===== src/rtl/imem_pkg.sv =====
`default_nettype none
// ============================================================================
// Module      : imem_pkg
// Description : Shared constants, response record and parity helper for the
//               instruction memory fetch block.
// Revision    : 1.0 - initial release
// ============================================================================
package imem_pkg;

    localparam int c_data_w       = 16;
    localparam int c_addr_w       = 6;
    localparam int c_depth        = 16;
    localparam int c_resp_depth   = 3;
    localparam int c_parity_max_w = 64;
    localparam logic [c_data_w-1:0] c_nop_word = 16'h0000;

    typedef struct packed {
        logic [c_data_w-1:0] data;
        logic [c_addr_w-1:0] addr;
        logic                err;
    } imem_resp_t;

    // Zero-extension does not change parity, so any word up to 64 bits fits.
    function automatic logic even_parity(input logic [c_parity_max_w-1:0] word);
        return ^word;
    endfunction

endpackage
`default_nettype wire


===== src/rtl/imem_resp_fifo.sv =====
`default_nettype none
// ============================================================================
// Module      : imem_resp_fifo
// Description : DEPTH-entry FIFO of response records with occupancy output and
//               synchronous clear.
// Revision    : 1.0 - initial release
// ============================================================================
module imem_resp_fifo
    import imem_pkg::*;
#(
    parameter type T     = imem_resp_t,
    parameter int  DEPTH = c_resp_depth,
    parameter int  CNT_W = $clog2(DEPTH + 1)
) (
    input  logic             clk,
    input  logic             rst,
    input  logic             clr,
    input  logic             push,
    input  T                 din,
    input  logic             pop,
    output T                 dout,
    output logic             valid,
    output logic [CNT_W-1:0] count
);

    localparam int c_ptr_w = $clog2(DEPTH);
    localparam logic [c_ptr_w-1:0] c_last = c_ptr_w'(DEPTH - 1);
    localparam logic [CNT_W-1:0]   c_full = CNT_W'(DEPTH);

    T                   r_mem [DEPTH];
    logic [c_ptr_w-1:0] r_wr_ptr;
    logic [c_ptr_w-1:0] r_rd_ptr;
    logic [CNT_W-1:0]   r_count;
    logic               w_pop;
    logic               w_push;

    assign w_pop  = pop && (r_count != '0);
    assign w_push = push && ((r_count != c_full) || w_pop);

    always_ff @(posedge clk or posedge rst) begin
        if (rst) begin
            r_wr_ptr <= '0;
            r_rd_ptr <= '0;
            r_count  <= '0;
        end else if (clr) begin
            r_wr_ptr <= '0;
            r_rd_ptr <= '0;
            r_count  <= '0;
        end else begin
            if (w_push) begin
                r_wr_ptr <= (r_wr_ptr == c_last) ? '0 : r_wr_ptr + 1'b1;
            end
            if (w_pop) begin
                r_rd_ptr <= (r_rd_ptr == c_last) ? '0 : r_rd_ptr + 1'b1;
            end
            case ({w_push, w_pop})
                2'b10:   r_count <= r_count + 1'b1;
                2'b01:   r_count <= r_count - 1'b1;
                default: r_count <= r_count;
            endcase
        end
    end

    // Storage needs no reset: the head is only meaningful while count is non-zero.
    always_ff @(posedge clk) begin
        if (w_push && !clr) begin
            r_mem[r_wr_ptr] <= din;
        end
    end

    assign dout  = r_mem[r_rd_ptr];
    assign valid = (r_count != '0);
    assign count = r_count;

endmodule
`default_nettype wire


===== src/rtl/instr_mem_fetch.sv =====
`default_nettype none
// ============================================================================
// Module      : instr_mem_fetch
// Description : Loadable instruction memory with registered, handshaked fetch
//               port, response queue, flush and out-of-range error reporting.
//               Define INSTR_PARITY_EN to store and check an even-parity bit.
// Revision    : 1.0 - initial release
// ============================================================================
module instr_mem_fetch
    import imem_pkg::*;
#(
    parameter int                DATA_W     = c_data_w,
    parameter int                ADDR_W     = c_addr_w,
    parameter int                DEPTH      = c_depth,
    parameter int                RESP_DEPTH = c_resp_depth,
    parameter logic [DATA_W-1:0] NOP_WORD   = DATA_W'(c_nop_word)
) (
    input  logic              clk,
    input  logic              rst,
    input  logic              ld_en,
    input  logic [ADDR_W-1:0] ld_addr,
    input  logic [DATA_W-1:0] ld_data,
    input  logic              flush,
    input  logic              req_valid,
    output logic              req_ready,
    input  logic [ADDR_W-1:0] req_addr,
    output logic              resp_valid,
    input  logic              resp_ready,
    output logic [DATA_W-1:0] resp_data,
    output logic [ADDR_W-1:0] resp_addr,
    output logic              resp_err
);

`ifdef INSTR_PARITY_EN
    localparam int c_mem_w = DATA_W + 1;
`else
    localparam int c_mem_w = DATA_W;
`endif
    localparam int c_idx_w = (DEPTH > 1) ? $clog2(DEPTH) : 1;
    localparam int c_lim_w = ADDR_W + 1;
    localparam int c_cnt_w = $clog2(RESP_DEPTH + 1);
    localparam int c_occ_w = c_cnt_w + 1;
    localparam logic [c_lim_w-1:0] c_depth_lim = c_lim_w'(DEPTH);
    localparam logic [c_occ_w-1:0] c_credit    = c_occ_w'(RESP_DEPTH);

    typedef struct packed {
        logic [DATA_W-1:0] data;
        logic [ADDR_W-1:0] addr;
        logic              err;
    } resp_t;

    logic [c_mem_w-1:0] r_mem [DEPTH];
    logic               r_s1_valid;
    resp_t              r_s1;

    logic               w_ld_in_range;
    logic               w_rd_in_range;
    logic [c_idx_w-1:0] w_ld_idx;
    logic [c_idx_w-1:0] w_rd_idx;
    logic [c_mem_w-1:0] w_ld_word;
    logic [c_mem_w-1:0] w_rd_word;
    logic               w_rd_err;
    logic               w_accept;
    logic [c_cnt_w-1:0] w_count;
    logic [c_occ_w-1:0] w_occ;
    resp_t              w_head;
    logic               w_head_valid;

    assign w_ld_in_range = {1'b0, ld_addr}  < c_depth_lim;
    assign w_rd_in_range = {1'b0, req_addr} < c_depth_lim;
    assign w_ld_idx      = ld_addr[c_idx_w-1:0];
    assign w_rd_idx      = req_addr[c_idx_w-1:0];
    assign w_rd_word     = r_mem[w_rd_idx];

`ifdef INSTR_PARITY_EN
    assign w_ld_word = {even_parity(c_parity_max_w'(ld_data)), ld_data};
    assign w_rd_err  = !w_rd_in_range ||
                       (even_parity(c_parity_max_w'(w_rd_word[DATA_W-1:0])) != w_rd_word[DATA_W]);
`else
    assign w_ld_word = ld_data;
    assign w_rd_err  = !w_rd_in_range;
`endif

    // Credit counts the word in the read stage so the queue can never overflow.
    assign w_occ     = {1'b0, w_count} + {{c_cnt_w{1'b0}}, r_s1_valid};
    assign req_ready = !rst && !flush && (w_occ < c_credit);
    assign w_accept  = req_valid && req_ready;

    // Array is not reset so a loaded program survives rst.
    always_ff @(posedge clk) begin
        if (ld_en && w_ld_in_range) begin
            r_mem[w_ld_idx] <= w_ld_word;
        end
    end

    // Fetch samples the array before a same-edge load lands, returning the old word.
    always_ff @(posedge clk or posedge rst) begin
        if (rst) begin
            r_s1_valid <= 1'b0;
            r_s1       <= '0;
        end else begin
            r_s1_valid <= w_accept;
            if (w_accept) begin
                r_s1.data <= w_rd_in_range ? w_rd_word[DATA_W-1:0] : NOP_WORD;
                r_s1.addr <= req_addr;
                r_s1.err  <= w_rd_err;
            end
        end
    end

    imem_resp_fifo #(
        .T     (resp_t),
        .DEPTH (RESP_DEPTH),
        .CNT_W (c_cnt_w)
    ) u_resp_fifo (
        .clk   (clk),
        .rst   (rst),
        .clr   (flush),
        .push  (r_s1_valid),
        .din   (r_s1),
        .pop   (resp_ready),
        .dout  (w_head),
        .valid (w_head_valid),
        .count (w_count)
    );

    assign resp_valid = w_head_valid;
    assign resp_data  = w_head_valid ? w_head.data : '0;
    assign resp_addr  = w_head_valid ? w_head.addr : '0;
    assign resp_err   = w_head_valid ? w_head.err  : 1'b0;

endmodule
`default_nettype wire

===== config.mk =====
export PLATFORM = ihp-sg13g2
export DESIGN_NAME = instr_mem_fetch
export DESIGN_NICKNAME = d
export VERILOG_FILES = /design/src/rtl/imem_pkg.sv /design/src/rtl/imem_resp_fifo.sv /design/src/rtl/instr_mem_fetch.sv
export SDC_FILE = /design/constraint.sdc
export NUM_CORES = 1
export LEC_CHECK = 0
export BUFFER_PORTS_ARGS = -buffer_cell sg13g2_buf_4
export CAP_MARGIN = 0
export CELL_PAD_IN_SITES_DETAIL_PLACEMENT = 1
export CELL_PAD_IN_SITES_GLOBAL_PLACEMENT = 2
export CORE_MARGIN = 17
export CORE_UTILIZATION = 43
export CTS_CLUSTER_DIAMETER = 200
export CTS_CLUSTER_SIZE = 4
export DETAILED_ROUTE_END_ITERATION = 8
export PLACE_DENSITY_LB_ADDON = 0.1
export SYNTH_ARGS = -nofsm -noshare
export SYNTH_HDL_FRONTEND = slang
export SYNTH_HIERARCHICAL = 1
export SYNTH_SLANG_ARGS = --single-unit

===== constraint.sdc =====
create_clock -name clk -period 1.2 [get_ports clk]
set_clock_uncertainty 0.2 [all_clocks]
set_input_delay 0.06 -clock clk [delete_from_list [all_inputs] [get_ports clk]]
set_output_delay 0.06 -clock clk [all_outputs]
set_load 0.1 [all_outputs]

===== ihp-sg13g2_excerpts/config.mk =====
# From ihp-sg13g2/config.mk (excerpt)
# The design's config.mk overrides what is set with ?=.
export DONT_USE_CELLS += \
sg13g2_lgcp_1 \
sg13g2_sighold \
sg13g2_slgcp_1 \
sg13g2_dfrbp_2
export IO_PLACER_V ?= Metal2
export IO_PLACER_H ?= Metal3
export MIN_ROUTING_LAYER    ?= Metal2
export MAX_ROUTING_LAYER    ?= Metal5

===== ihp-sg13g2_excerpts/tech.lef =====
# From ihp-sg13g2/lef/sg13g2_tech.lef (excerpt)
LAYER Metal1
  TYPE ROUTING ;
  DIRECTION HORIZONTAL ;
  PITCH 0.42 ;
  WIDTH 0.16 ;
END Metal1
LAYER Metal2
  TYPE ROUTING ;
  DIRECTION VERTICAL ;
  PITCH 0.48 ;
  WIDTH 0.20 ;
END Metal2
LAYER Metal3
  TYPE ROUTING ;
  DIRECTION HORIZONTAL ;
  PITCH 0.42 ;
  WIDTH 0.20 ;
END Metal3
LAYER Metal4
  TYPE ROUTING ;
  DIRECTION VERTICAL ;
  PITCH 0.48 ;
  WIDTH 0.20 ;
END Metal4
LAYER Metal5
  TYPE ROUTING ;
  DIRECTION HORIZONTAL ;
  PITCH 0.42 ;
  WIDTH 0.20 ;
END Metal5
# From ihp-sg13g2/lef/sg13g2_stdcell.lef (excerpt)
SITE CoreSite
  CLASS CORE ;
  SIZE 0.48 BY 3.78 ;
END CoreSite

===== ihp-sg13g2_excerpts/setRC.tcl =====
# From ihp-sg13g2/setRC.tcl (excerpt)
# Resistance in kohm and capacitance in pF, per um of wire. Final timing uses extracted values instead.
set_layer_rc -layer Metal2 -resistance 2.53519E-03 -capacitance 1.69121E-04
set_layer_rc -layer Metal3 -resistance 1.54329E-03 -capacitance 1.82832E-04
set_layer_rc -layer Metal4 -resistance 6.31424E-04 -capacitance 1.66454E-04
set_layer_rc -layer Metal5 -resistance 6.84051E-04 -capacitance 8.57431E-05
set_wire_rc -signal -resistance 2.07259E-03 -capacitance 1.73072E-04
set_wire_rc -clock -resistance 2.48603E-03 -capacitance 1.44812E-04

===== ihp-sg13g2_excerpts/cells.lib =====
/* Excerpt of the cell library that the flow read, with its values unchanged. Cells: for some kinds
   of gate, the type with the most total area after synthesis (run 1). Some cells of the worst setup
   path after synthesis (run 1) are included. Delay tables are given for some arcs of that path.
   Everything else is left out. */
/* ihp-sg13g2/lib/sg13g2_stdcell_typ_1p20V_25C.lib */
library (sg13g2_stdcell_typ_1p20V_25C) {
  delay_model : table_lookup;
  capacitive_load_unit (1,pf);
  leakage_power_unit : "1pW";
  time_unit : "1ns";
  voltage_unit : "1V";
  input_threshold_pct_fall : 50;
  input_threshold_pct_rise : 50;
  nom_temperature : 25;
  nom_voltage : 1.2;
  output_threshold_pct_fall : 50;
  output_threshold_pct_rise : 50;
  slew_lower_threshold_pct_fall : 20;
  slew_lower_threshold_pct_rise : 20;
  slew_upper_threshold_pct_fall : 80;
  slew_upper_threshold_pct_rise : 80;
  operating_conditions (sg13g2_stdcell_typ_1p20V_25C) {
    process : 1;
    temperature : 25;
    voltage : 1.2;
  }
  lu_table_template (TIMING_DELAY_7x7ds1) {
    variable_1 : input_net_transition;
    variable_2 : total_output_net_capacitance;
  }
  cell (sg13g2_a21oi_1) {
    area : 9.072;
    cell_leakage_power : 114.477;
    pin (Y) {
      direction : "output";
      function : "!((A1*A2)+B1)";
    }
    pin (A1) {
      direction : "input";
      capacitance : 0.00301392;
    }
    pin (A2) {
      direction : "input";
      capacitance : 0.00304949;
    }
    pin (B1) {
      direction : "input";
      capacitance : 0.00287829;
    }
  }
  cell (sg13g2_and2_1) {
    area : 9.072;
    pin (X) {
      direction : "output";
      function : "(A*B)";
      timing () {
        related_pin : "A";
        timing_sense : positive_unate;
        timing_type : combinational;
        cell_rise (TIMING_DELAY_7x7ds1) {
          index_1 ("0.0186, 0.0966, 0.174, 0.3294, 0.6408, 1.263, 2.5074");
          index_2 ("0.001, 0.0234, 0.039, 0.0648, 0.108, 0.18, 0.3");
          values ( \
            "0.0662975, 0.135082, 0.178785, 0.250414, 0.370133, 0.569514, 0.901405", \
            "0.0984872, 0.168245, 0.211872, 0.283658, 0.403311, 0.603293, 0.934841", \
            "0.119611, 0.190195, 0.234048, 0.305842, 0.425474, 0.624939, 0.957404", \
            "0.149466, 0.222967, 0.266575, 0.337999, 0.457728, 0.657588, 0.989787", \
            "0.189275, 0.270038, 0.31354, 0.384691, 0.503639, 0.703789, 1.03538", \
            "0.24278, 0.336912, 0.380839, 0.4522, 0.570777, 0.769751, 1.10164", \
            "0.314294, 0.430414, 0.478318, 0.550556, 0.670703, 0.870141, 1.2022" \
          );
        }
      }
    }
    pin (A) {
      direction : "input";
      capacitance : 0.00254256;
    }
    pin (B) {
      direction : "input";
      capacitance : 0.00253612;
    }
  }
  cell (sg13g2_buf_1) {
    area : 7.2576;
    pin (X) {
      direction : "output";
      function : "A";
      timing () {
        related_pin : "A";
        timing_sense : positive_unate;
        timing_type : combinational;
        cell_rise (TIMING_DELAY_7x7ds1) {
          index_1 ("0.0186, 0.0966, 0.174, 0.3294, 0.6408, 1.263, 2.5074");
          index_2 ("0.001, 0.0234, 0.039, 0.0648, 0.108, 0.18, 0.3");
          values ( \
            "0.0497009, 0.115315, 0.158891, 0.230819, 0.350969, 0.551218, 0.884669", \
            "0.0829743, 0.149228, 0.192875, 0.26469, 0.385024, 0.585176, 0.91895", \
            "0.103788, 0.170779, 0.214343, 0.286279, 0.406452, 0.606907, 0.940268", \
            "0.132908, 0.202704, 0.246186, 0.317797, 0.437829, 0.63809, 0.971759", \
            "0.172056, 0.249008, 0.292117, 0.363637, 0.483223, 0.683356, 1.01661", \
            "0.224761, 0.315172, 0.358203, 0.429152, 0.5489, 0.747993, 1.08054", \
            "0.295565, 0.406667, 0.45348, 0.525325, 0.64542, 0.845755, 1.1786" \
          );
        }
      }
    }
    pin (A) {
      direction : "input";
      capacitance : 0.00226339;
    }
  }
  cell (sg13g2_buf_8) {
    area : 23.5872;
    cell_leakage_power : 692.69;
    pin (X) {
      direction : "output";
      function : "A";
    }
    pin (A) {
      direction : "input";
      capacitance : 0.00856578;
    }
  }
  cell (sg13g2_dfrbpq_1) {
    area : 48.9888;
    cell_leakage_power : 510.516;
    pin (Q) {
      direction : "output";
      function : "IQ";
    }
    pin (CLK) {
      direction : "input";
      capacitance : 0.00276968;
    }
    pin (D) {
      direction : "input";
      capacitance : 0.00141962;
    }
    pin (RESET_B) {
      direction : "input";
      capacitance : 0.00508666;
    }
    ff (IQ,IQN) {
      clear : "RESET_B'";
      clocked_on : "CLK";
      next_state : "D";
    }
  }
  cell (sg13g2_mux2_1) {
    area : 18.144;
    cell_leakage_power : 246.339;
    pin (X) {
      direction : "output";
      function : "(!S*A0)+(S*A1)";
    }
    pin (A0) {
      direction : "input";
      capacitance : 0.00278055;
    }
    pin (A1) {
      direction : "input";
      capacitance : 0.00288461;
    }
    pin (S) {
      direction : "input";
      capacitance : 0.00505031;
    }
  }
  cell (sg13g2_or2_1) {
    area : 9.072;
    pin (X) {
      direction : "output";
      function : "(A+B)";
      timing () {
        related_pin : "B";
        timing_sense : positive_unate;
        timing_type : combinational;
        cell_rise (TIMING_DELAY_7x7ds1) {
          index_1 ("0.0186, 0.0966, 0.174, 0.3294, 0.6408, 1.263, 2.5074");
          index_2 ("0.001, 0.0234, 0.039, 0.0648, 0.108, 0.18, 0.3");
          values ( \
            "0.0521907, 0.117816, 0.161141, 0.232647, 0.352077, 0.551049, 0.882594", \
            "0.0863646, 0.152687, 0.196159, 0.267878, 0.387377, 0.586647, 0.917926", \
            "0.107793, 0.174958, 0.218268, 0.289655, 0.40913, 0.608383, 0.940146", \
            "0.137422, 0.208057, 0.251153, 0.322367, 0.44155, 0.640166, 0.97187", \
            "0.17784, 0.256269, 0.299015, 0.369789, 0.488455, 0.687615, 1.01918", \
            "0.228646, 0.320902, 0.363674, 0.434384, 0.553135, 0.751489, 1.08225", \
            "0.29044, 0.405485, 0.452266, 0.524548, 0.644337, 0.84397, 1.17449" \
          );
        }
      }
    }
    pin (A) {
      direction : "input";
      capacitance : 0.00246875;
    }
    pin (B) {
      direction : "input";
      capacitance : 0.00229712;
    }
  }
}

Word-level counts from Yosys, hierarchy flattened
Memory sizes are Yosys's and may differ from the RTL's.
Index checks and enable logic that the tools add are counted.
{"block": "word_totals", "in_bits": 34, "ff_bits": 30, "ramBits": 325, "memories": 2, "elab_cells": 53, "output_inout_bits": 25}
{"block": "classes", "order_cmp": 3, "n_mux": 16, "eq_ne": 5, "n_addsub": 5, "n_reduce_logical": 15}
{"memory": "r_mem", "depth": 16, "width": 16, "rd": 1, "rd_clocked_by_memory_dff": 0, "write_ports": 1, "line": "instr_mem_fetch.sv:52", "rtl": "logic [c_mem_w-1:0] r_mem [DEPTH];"}
{"memory": "u_resp_fifo.r_mem", "depth": 3, "width": 23, "rd": 1, "rd_clocked_by_memory_dff": 0, "write_ports": 1, "line": "imem_resp_fifo.sv:30", "rtl": "T r_mem [DEPTH];"}
{"op": "16-bit two-way mux", "count": 2}
{"op": "2-bit two-way mux", "count": 7}
{"op": "6-bit by 5-bit less-than comparator with 1-bit output (second input constant)", "count": 2}
{"op": "1-bit logical AND", "count": 7}
{"op": "2-bit by 1-bit adder with 2-bit output (second input constant)", "count": 3}
{"op": "2-bit == test (second input constant)", "count": 3}
{"op": "6-bit two-way mux", "count": 1}
{"op": "2-bit nonzero test", "count": 3}
{"op": "1-bit two-way mux", "count": 5}
{"op": "2-bit one-hot mux with 2 select lines", "count": 1}
{"op": "2-bit by 1-bit adder with 3-bit output", "count": 1}
{"op": "1-bit logical NOT", "count": 3}
{"op": "3-bit by 2-bit less-than comparator with 1-bit output (second input constant)", "count": 1}
{"op": "3-bit nonzero test", "count": 1}
{"op": "2-bit by 1-bit == test with 1-bit output (second input constant)", "count": 1}
{"op": "2-bit inequality test (second input constant)", "count": 1}
{"op": "2-bit by 1-bit subtractor with 2-bit output (second input constant)", "count": 1}
{"op": "1-bit logical OR", "count": 1}

Longest topological paths before layout
Gate-level depths: netlist (run 1).
{"block": "depth", "word_depth": 7, "ltp_mapped": 7, "mapped_depth_nobuf": 4}

By module
The synthesis (run 1) kept the hierarchy.
{"mod": "instr_mem_fetch", "cells_per_inst": 848, "seq_area_each_um2": 13716.9, "n_inst": 1, "area_each_um2": 23753.5}
{"mod": "imem_resp_fifo", "cells_per_inst": 293, "seq_area_each_um2": 3674.2, "n_inst": 1, "area_each_um2": 6321.4}

Worst setup path after synthesis (run 1)
OpenSTA, ideal clock, no wires.
{"block": "synth_timing", "kind": "reg2out", "startpoint": "reg u_resp_fifo.r_count[0], in the netlist u_resp_fifo/count[0]", "endpoint": "out resp_addr[0]", "required_time_ns": 0.940, "stages_incl_launch_ff": 5, "arrival_ns": 1.328, "n_path_buf": 2, "path_slack_ns": -0.388, "path_cell_list": "dfrbpq_1 -> or2_1 -> buf_1 -> buf_1 -> and2_1"}
{"block": "synth_between", "elab_chain_cells": 2}
{"item": "start: declaration", "line": "imem_resp_fifo.sv:33", "rtl": "logic [CNT_W-1:0] r_count;"}
{"item": "start signal: assignment", "line": "imem_resp_fifo.sv:57", "rtl": "2'b10: r_count <= r_count + 1'b1;"}
{"item": "start signal: assignment", "line": "imem_resp_fifo.sv:58", "rtl": "2'b01: r_count <= r_count - 1'b1;"}
{"item": "start signal: assignment", "line": "imem_resp_fifo.sv:59", "rtl": "default: r_count <= r_count;"}
{"item": "2-bit nonzero test", "line": "imem_resp_fifo.sv:72", "rtl": "assign valid = (r_count != '0);"}
{"item": "net resp_valid", "line": "instr_mem_fetch.sv:27", "rtl": "output logic resp_valid,"}
{"item": "6-bit two-way mux", "line": "instr_mem_fetch.sv:129", "rtl": "assign resp_addr = w_head_valid ? w_head.addr : '0;"}
{"item": "end: declaration", "line": "instr_mem_fetch.sv:30", "rtl": "output logic [ADDR_W-1:0] resp_addr,"}
The timed path passes the listed nets, and every way through them passes these cells.

Use of the excerpt's cells after synthesis (run 1)
{"cell_type": "dfrbpq_1", "count": 355, "total_area_um2": 17391.0}
{"cell_type": "mux2_1", "count": 347, "total_area_um2": 6296.0}
{"cell_type": "buf_8", "count": 28, "total_area_um2": 660.4}
{"cell_type": "a21oi_1", "count": 44, "total_area_um2": 399.2}
{"cell_type": "buf_1", "count": 52, "total_area_um2": 377.4}
{"cell_type": "and2_1", "count": 25, "total_area_um2": 226.8}
{"cell_type": "or2_1", "count": 2, "total_area_um2": 18.1}
{"cell_type": "other types (26)", "count": 288, "total_area_um2": 4705.9}
{"cell_type": "total", "count": 1141, "total_area_um2": 30074.9}

Worst setup path after synthesis (run 1), arc by arc
OpenSTA, ideal clock, no wires.
{"block": "synth_path_start", "kind": "reg2out", "launch_clock_arrival_ns": 0.0000}
{"cell_type": "dfrbpq_1", "arc": "CLK->Q", "edge_in_out": "rise->rise", "in_slew_ns": 0.0000, "load_cap_pF": 0.0293, "arc_delay_ns": 0.2288, "t_out_ns": 0.2288}
{"cell_type": "or2_1", "arc": "B->X", "edge_in_out": "rise->rise", "in_slew_ns": 0.1266, "load_cap_pF": 0.1054, "arc_delay_ns": 0.3887, "t_out_ns": 0.6174}
{"cell_type": "buf_1", "arc": "A->X", "edge_in_out": "rise->rise", "in_slew_ns": 0.4324, "load_cap_pF": 0.0123, "arc_delay_ns": 0.1822, "t_out_ns": 0.7996}
{"cell_type": "buf_1", "arc": "A->X", "edge_in_out": "rise->rise", "in_slew_ns": 0.0696, "load_cap_pF": 0.0254, "arc_delay_ns": 0.1432, "t_out_ns": 0.9428}
{"cell_type": "and2_1", "arc": "A->X", "edge_in_out": "rise->rise", "in_slew_ns": 0.1121, "load_cap_pF": 0.1000, "arc_delay_ns": 0.3856, "t_out_ns": 1.3284}
{"block": "synth_capture", "arrival_ns": 1.3284, "required_time_ns": 0.9400, "path_slack_ns": -0.3884}

==> results of run 1 <==
## layout by cell type (no fill, tap or decap), types with 16 or more instances in the layout
master         netlist  final
a21oi_1             44     32
a22oi_1             16     16
and2_2               0     22
buf_1               52     90
buf_16               3    158
buf_2               15     39
buf_4               19     63
buf_8               28     63
dfrbpq_1           355    351
dlygate4sd3_1        0     32
mux2_1             347    347
mux4_1              64     64
nand2_1             36     35
nor2b_1             40     25
nor2b_2              1     16
o21ai_1             44     44
tiehi                2    325
## area by class of cell
type                    instances  area (um^2)
clock inverters                 1         5.44
clock buffers                 116         5130
fillers                      3638        26700
repair buffers                329         5970
flip-flops and latches        355        17400
tie cells                     325         2360
inverters                      12         70.8
multi-input cells             655        11200
## worst max-delay path: stages, from the launching register on
cell and delay [ns]:
dfrbpq_2 0.21, buf_8 0.10, buf_2 0.10, nor2b_1 0.07
a21oi_1 0.05, o21ai_1 0.11, and2_2 0.14, buf_8 0.11
## registers in the layout, summed over array words and instances (netlist names)
name,cells
r_s1,23
u_resp_fifo/r_mem,69
u_resp_fifo/r_rd_ptr,2
u_resp_fifo/r_wr_ptr,2
r_s1_valid,1
r_mem,256
u_resp_fifo/count,2
## routing by layer
layer / up-vias / global-route usage / wire length (um)
Metal1: 5451 / - / -
Metal2: 4736 / 0.213 / 32200
Metal3: 57 / 0.134 / 24700
Metal4: 0 / 0.000717 / 513
Metal5: - / 0 / 0
## worst min-delay path by stage
stage	start	endpoint	slack (ns)	depth (start not counted)
detailed placement	flush	u_resp_fifo/r_rd_ptr[0]	0.03	2
global placement	flush	u_resp_fifo/r_rd_ptr[1]	0.03	2
global route	ld_en	r_mem[7][0]	-0.05	6
CTS	ld_addr[4]	r_mem[15][0]	-0.05	5
floorplan	flush	u_resp_fifo/count[1]	-0.09	1
finish	ld_en	r_mem[7][0]	-0.03	6
## metrics by stage
| stage | hold WS (ns) | TNS (ns) |
|---|---|---|
| 3_5_place_dp | 0.0324 | -39.76 |
| 2_1_floorplan | -0.0873 | -0.284 |
| 4_1_cts | -0.0542 | -17.26 |
| 6_report | -0.0296 | -22.01 |
| 3_3_place_gp | 0.0284 | -35.21 |
| 5_1_grt | -0.0451 | -32.38 |
## power breakdown
| group | switching [W] | internal [W] | total, W |
|---|---|---|---|
| sequential | 0.000503 | 0.0179 | 0.0184 |
| combinational | 0.000925 | 0.00156 | 0.00248 |
| clock | 0.00480 | 0.0136 | 0.0184 |
## repair_timing
action | 4_1_cts | 5_1_grt
setup endpoints to repair | 102 | 150
hold endpoints to repair | 336 | 17
hold buffers | 32 | 1
gates resized for setup | 97 | 54
setup buffers | 15 | 12
pin swaps | 27 | 35
## cell families (layout without fill, tap and decap cells)
logic type,Yosys count,count (layout),synth area share
flip-flops,355,355,0.578
multiplexers,411,411,0.290
AND/OR/NAND/NOR,138,138,0.0427
buffers and inverters,129,458,0.0549
AO/OA/AOI/OAI,106,106,0.0332
other,2,325,0.000483
==> metrics.log, run 1 <==
INFO  metric status = finished with violations
INFO  metric violations_in_the_final_reports = hold timing, fanout limit, setup timing
INFO  metric portBuffers = 58
INFO  metric std_cell_rows = 69
INFO  metric cts.sink_count = 355
INFO  metric slew_viol_final = 0
INFO  metric hold_ws = -0.0296 ns
INFO  metric global_route_wire_length_before_repair = 87400 um
INFO  metric max_slew.worst_pin.slew = 0.368 ns
INFO  metric grt_setup_unrepaired = true
INFO  metric placement.setup.worst_slack = -0.202 ns
INFO  metric detailedRoute.firstIterationViolations = 409
INFO  metric detail_route.wl_per_cell = 32.0 um
INFO  metric netlist.top_cell.by_area = dfrbpq_1
INFO  metric antenna_found_initial = 0
INFO  metric max_cap_viol_count = 0
INFO  metric clockRootBuffer = buf_8
INFO  metric worst_ep_required_time = 0.94 ns
INFO  metric final-setup-viol-count = 119
INFO  metric timing.critical_path.from_type = register
INFO  metric starting_density = 0.437
INFO  metric postSynthAreaPerCell = 26.4 um^2
INFO  metric vdd.ir_drop.worst = 13.3 mV
INFO  metric critical_register_to_register_path_startpoint = u_resp_fifo/count[1]
INFO  metric drc_markers = 0
INFO  metric die_area = 89100 um^2
INFO  metric postLayoutCellArea = 42100 um^2
INFO  metric synthCells = 1141
INFO  metric cts.path.max_buffers = 3
INFO  metric grt_overflow_total = 0
INFO  metric fin_nets = 1818
INFO  metric ys.warnings.count = 4
INFO  metric globalRouteTotalUtil = 0.0848
INFO  metric hold_viol = 6
INFO  metric synth.most_common_cell = dfrbpq_1
INFO  metric critical_path_class = reg2out
INFO  metric die_height = 298 um
INFO  metric totalPowerFinal = 0.0392 W
INFO  metric endpoint = resp_addr[5]
INFO  metric fp.coreArea = 68900 um^2
INFO  metric r2r-end = r_s1[9]
INFO  metric leakage = 1960 nW
INFO  metric dominantRegCellSynth = dfrbpq_1
INFO  metric cts_tree = built
INFO  metric drive_above_1_share = 0.218
INFO  metric detail_route.first_pass.iterations = 4
INFO  metric ff2ff_path_depth = 10
INFO  metric cts.clk_slew.worst_paths = 0.02 ns
INFO  metric netlist_area = 30100 um^2
INFO  metric synth.cells.most_frequent = dfrbpq_1 (355), mux2_1 (347), mux4_1 (64)
INFO  metric floorplan.tapcells = 0
INFO  metric io_pins = 59
INFO  metric portion_of_the_post_synthesis_area_used_by_sequential_elements = 0.578
INFO  metric gpl.final_weighted_congestion = 0.452
INFO  metric critical_path_peak_fanout = 7
INFO  metric grt_pass1_vias = 11638
INFO  metric layout_min_cycle_time = 1.55 ns
INFO  metric timing.max_slew.rel_slack = 0.853
INFO  metric insertedDiodeCount = 0
INFO  metric cts_buffers = 106
INFO  metric worst_hold_path_type = in2reg
INFO  metric post-route-util = 0.612
INFO  metric dpl_cell_area = 34800 um^2
INFO  metric cts-htree-levels = 4
INFO  metric final_min_period_over_clock_period = 1.29
INFO  metric totalWireLength = 57400 um
INFO  metric timing.critical_path.from = u_resp_fifo/r_rd_ptr[0]
INFO  metric finish.cell_count_without_fillers = 1793
INFO  metric postLayoutSetupSlackWorst = -0.351 ns
INFO  metric drv_fanout = 1
INFO  metric ys_ff_latch = 355
INFO  metric timing.fmax = 0.645 GHz
INFO  metric clk-insertion-delay-late = 0.41 ns
INFO  metric num_vias = 10244
INFO  metric power_dens_cells = 931 nW/um^2
INFO  metric worst_setup_path_end_kind = primary output
INFO  metric width_of_the_die = 298 um
INFO  metric syn_to_final_growth = 40.0%
INFO  metric place.detailed.hpwl = 41400 um
INFO  metric synth_area_leaders = dfrbpq_1 (58%), mux2_1 (21%), mux4_1 (8.1%)
INFO  metric route.antenna.remaining_nets = 0
INFO  metric unique_masters_post_synth = 33
INFO  metric worst_ep_arrival_time = 1.29 ns
INFO  metric yosysTopAreaCellShare = 0.578
INFO  metric route.detailed.vias_per_inst = 5.71
INFO  metric worst_case_register_to_register_setup_slack = -0.22 ns
INFO  metric numPlacedInstances = 1620
INFO  metric largest_net_degree_at_the_start_of_global_routing = 17
(Power assumes the default switching activity.)
==> run 2: changes to the inputs <==
Settings changed: SYNTH_HIERARCHICAL 1 to default.
Clock period 1.2 ns to 1.4 ns, I/O delays scaled along.
==> run 2 against run 1 <==
  * The run still ends with hold timing, fanout limit, setup timing unresolved
  * First-iteration DRC count down 32%
  * Via count down 4.1%
  * Wire length down 4.9%
  * Sequential share of layout area up 1.8 points
  * Die area down 0.43%
  * Critical path type unchanged
  * Critical endpoint is now resp_data[8]
  * Highest routed layer unchanged
==> metrics.log, run 2 <==
INFO  metric status = finished with violations
INFO  metric violations_in_the_final_reports = hold timing, fanout limit, setup timing
INFO  metric totalWireLength = 54600 um (-4.9%)
INFO  metric portBuffers = 58 (unchanged)
INFO  metric ff2ff_path_depth = 5 (-5)
INFO  metric hold-path-cell-count = 6 (unchanged)
INFO  metric floorplan.tapcells = 0 (unchanged)
INFO  metric timing.fmax = 0.645 GHz
INFO  metric grt_setup_unrepaired = true
INFO  metric insertedDiodeCount = 0 (unchanged)
INFO  metric critical_path_class = reg2out
INFO  metric detailedRoute.firstIterationViolations = 280 (-32%)
INFO  metric worst_ep_required_time = 1.13 ns (+0.19 ns)
INFO  metric min_from = ld_en
INFO  metric max_slew.worst_pin.slew = 0.265 ns (-0.103 ns)
INFO  metric final.setup.tns = -3.47 ns (+18.54 ns)
INFO  metric die_height = 298 um (-0.22%)
INFO  metric worst_hold_path_type = in2reg
INFO  metric fin_nets = 1763 (-3.0%)
INFO  metric cts.path.max_buffers = 3 (unchanged)
INFO  metric cpLargestDelayFamily = buffers and inverters
INFO  metric syn_to_final_growth = 34.9%
INFO  metric num_vias = 9826 (-4.1%)
INFO  metric grt_pass1_vias = 11272 (-3.1%)
INFO  metric max_cap_viol_count = 0 (unchanged)
INFO  metric antenna_found_initial = 0 (unchanged)
INFO  metric largest_net_degree_at_the_start_of_global_routing = 17 (unchanged)
INFO  metric starting_density = 0.435 (-0.00134)
INFO  metric final-setup-viol-count = 40 (-66%)
INFO  metric mostFrequentLayoutCell = mux2_1
INFO  metric cts.sink_count = 355 (unchanged)
INFO  metric numPlacedInstances = 1569 (-3.1%)
INFO  metric cts.clk_slew.worst_paths = 0.02 ns (about the same)
INFO  metric place.detailed.hpwl = 40100 um (-3.1%)
INFO  metric clk-insertion-delay-late = 0.41 ns (about the same)
INFO  metric netlist_area = 29900 um^2 (-0.49%)
INFO  metric share_of_cell_area_taken_by_muxes_after_synthesis = 0.306 (+0.0160)
INFO  metric postLayoutSetupSlackWorst = -0.151 ns (+0.200 ns)
INFO  metric largest_family_of_logic_cells_by_synthesized_area = multiplexers
INFO  metric vdd.ir_drop.worst = 16.4 mV (+23%)
INFO  metric gpl.final_weighted_congestion = 0.451 (-0.22%)
INFO  metric post-route-util = 0.587 (-0.0242)
INFO  metric hold_ws = -0.0584 ns (-0.0288 ns)
INFO  metric power_dens_cells = 829 nW/um^2 (-11%)
INFO  metric io_pins = 59 (unchanged)
INFO  metric cts_buffers = 106 (unchanged)
INFO  metric globalRouteTotalUtil = 0.0814 (-0.00339)
INFO  metric critical_path.n_buffers_inverters = 2 (-1)
INFO  metric cts_tree = built
INFO  metric commonest_cells_after_routing_fill_and_taps_aside = mux2_1 (371), dfrbpq_1 (350), tiehi (325)
INFO  metric largest_register_ffs = 256 (unchanged)
INFO  metric yosysTopAreaCellShare = 0.581 (+0.00284)
INFO  metric critical_path_peak_fanout = 6 (-1)
INFO  metric synthCells = 1122 (-1.7%)
INFO  metric synth.cells.most_frequent = mux2_1 (371), dfrbpq_1 (355), mux4_1 (64)
INFO  metric fraction_of_the_mapped_netlist_area_in_simple_logic_gates = 0.0361 (-0.00664)
INFO  metric yosys.area_share.xor_xnor = 0 (unchanged)
INFO  metric route.antenna.remaining_nets = 0 (unchanged)
INFO  metric final_min_period_over_clock_period = 1.11
INFO  metric synth_compound_area_frac = 0.0261 (-0.00711)
INFO  metric detail_route.wl_per_cell = 31.5 um (-1.7%)
INFO  metric ys.warnings.count = 1 (-3)
INFO  metric portion_of_the_post_synthesis_area_used_by_sequential_elements = 0.581 (+0.00284)
INFO  metric std_cell_rows = 69 (unchanged)
INFO  metric worst_setup_path_end_kind = primary output
INFO  metric netlist.top_cell.by_area = dfrbpq_1
INFO  metric clockRootBuffer = buf_8
INFO  metric drive_above_1_share = 0.191 (-0.0273)
INFO  metric slew_viol_final = 0 (unchanged)
INFO  metric hold_viol = 7 (+1)
INFO  metric postSynthAreaPerCell = 26.7 um^2 (+1.2%)
INFO  metric dominantRegCellSynth = dfrbpq_1
INFO  metric synth_area_leaders = dfrbpq_1 (58%), mux2_1 (22%), mux4_1 (8.1%)
INFO  metric cpPeakStageDelay = 0.26 ns (+0.05 ns)
INFO  metric synth.most_common_cell = mux2_1
INFO  metric ys_ff_latch = 355 (unchanged)
INFO  metric global_route_wire_length_before_repair = 83400 um (-4.5%)
INFO  metric die_area = 88700 um^2 (-0.43%)
INFO  metric whs_endpoint = r_mem[8][2]
INFO  metric critical_register_to_register_path_startpoint = u_resp_fifo.count[0]
INFO  metric width_of_the_die = 298 um (-0.22%)
INFO  metric drc_markers = 0 (unchanged)
INFO  metric timing.max_slew.rel_slack = 0.894 (+0.0411)
INFO  metric cpMostUsedCell = buf_4
INFO  metric grt_overflow_total = 0 (unchanged)
INFO  metric cts-htree-levels = 4 (unchanged)
INFO  metric max_flop_register = r_mem
INFO  metric fp.coreArea = 68700 um^2 (-0.18%)
INFO  metric timing.critical_path.from = u_resp_fifo.r_rd_ptr[0]
INFO  metric worst_case_register_to_register_setup_slack = 0.09 ns (+0.31 ns)
INFO  metric detail_route.first_pass.iterations = 4 (unchanged)
INFO  metric timing.critical_path.from_type = register
INFO  metric leakage = 2020 nW (+3.3%)
INFO  metric layout_min_cycle_time = 1.55 ns
INFO  metric crit_path_cell_trace = buf_4 > mux2_1 > o21ai_1 > nor2_2 > buf_4
INFO  metric reg.largest.list = r_mem x256, u_resp_fifo.r_mem x69, r_s1 x23
INFO  metric route.detailed.vias_per_inst = 5.66 (-0.87%)
INFO  metric finish.cell_count_without_fillers = 1735 (-3.2%)
INFO  metric critPathSlowestCell = dfrbpq_2
INFO  metric r2r-end = u_resp_fifo.r_mem[1][10]
INFO  metric drv_fanout = 1 (unchanged)
INFO  metric worst_ep_arrival_time = 1.28 ns (about the same)
INFO  metric unique_masters_post_synth = 28 (-15%)
[run 2: cell count changes in the layout (fill, tap and decap cells not counted), moves of 7 or more]
cell,before,now
nor2b_2,16,0
nand2b_1,1,25
buf_16,158,116
buf_1,90,80
buf_8,63,72
mux2_1,347,371
a21oi_2,12,0
and2_2,22,1
nor2_1,7,14
nor2b_1,25,17
a21oi_1,32,23
nor2_2,1,20
nand2_1,35,12
[run 2: through the flow]
| stage | setup WS, ns | power (W) | instance area, um^2 |
|---|---|---|---|
| global route | -0.271 | 0.0344 | 40400 |
| CTS | -0.197 | 0.0336 | 40200 |
| finish | -0.151 | 0.0335 | 40400 |
| global placement | 0.0468 | 0.0177 | 34200 |
| detailed placement | 0.0331 | 0.0177 | 34200 |
| floorplan | -0.0840 | 0.0171 | 32300 |
[run 2: final cells by class]
class                   count  area (um^2)
fillers                  3735        28400
flip-flops and latches    355        17400
multi-input cells         635        11100
clock buffers             113         5100
repair buffers            295         4330
tie cells                 325         2360
inverters                  11         72.6
clock inverters             1         5.44
[run 2: cells by family after synthesis]
group                  after synthesis
muxes                              435
AOI/OAI and AO/OA                   83
DFF                                355
and+or+nand+nor                    117
buffers and inverters              131
other                                1
[run 2: worst max-delay path by stage]
stage,cells after the start,slack [ns],to
after global routing,5,-0.27,resp_data[12]
after detailed placement,7,0.03,r_mem[9][9]
after CTS,5,-0.20,resp_data[8]
after floorplan,4,-0.08,resp_data[1]
final,5,-0.15,resp_data[8]
after global placement,7,0.05,r_mem[9][9]
[run 2: worst reg2reg max path: cells and delay by family (launching register included)]
family / cells / stage delay (ns)
and+or+nand+nor: 3 / 0.51
DFF: 1 / 0.19
buffers and inverters: 1 / 0.15
muxes: 1 / 0.14
[run 2: timing repair]
item                                   4_1_cts  5_1_grt
gates resized for setup                     40       13
hold buffers                                36        3
endpoints found under the hold margin      337       35
setup buffers                                4       13
pin swaps                                    6       16
setup endpoints to repair                   26       60
[run 2: power by group]
part | total [W] | internal [W] | switching, W
sequential | 0.0157 | 0.0153 | 0.000419
combinational | 0.00200 | 0.00125 | 0.000745
clock | 0.0158 | 0.0116 | 0.00415
total | 0.0335 | 0.0282 | 0.00531
[run 2: routing by layer]
metal	routed length (um)	vias up	track usage
Metal5	0	-	0
Metal4	321	0	0.0000480
Metal3	24200	33	0.132
Metal2	30100	4461	0.200
Metal1	-	5332	-
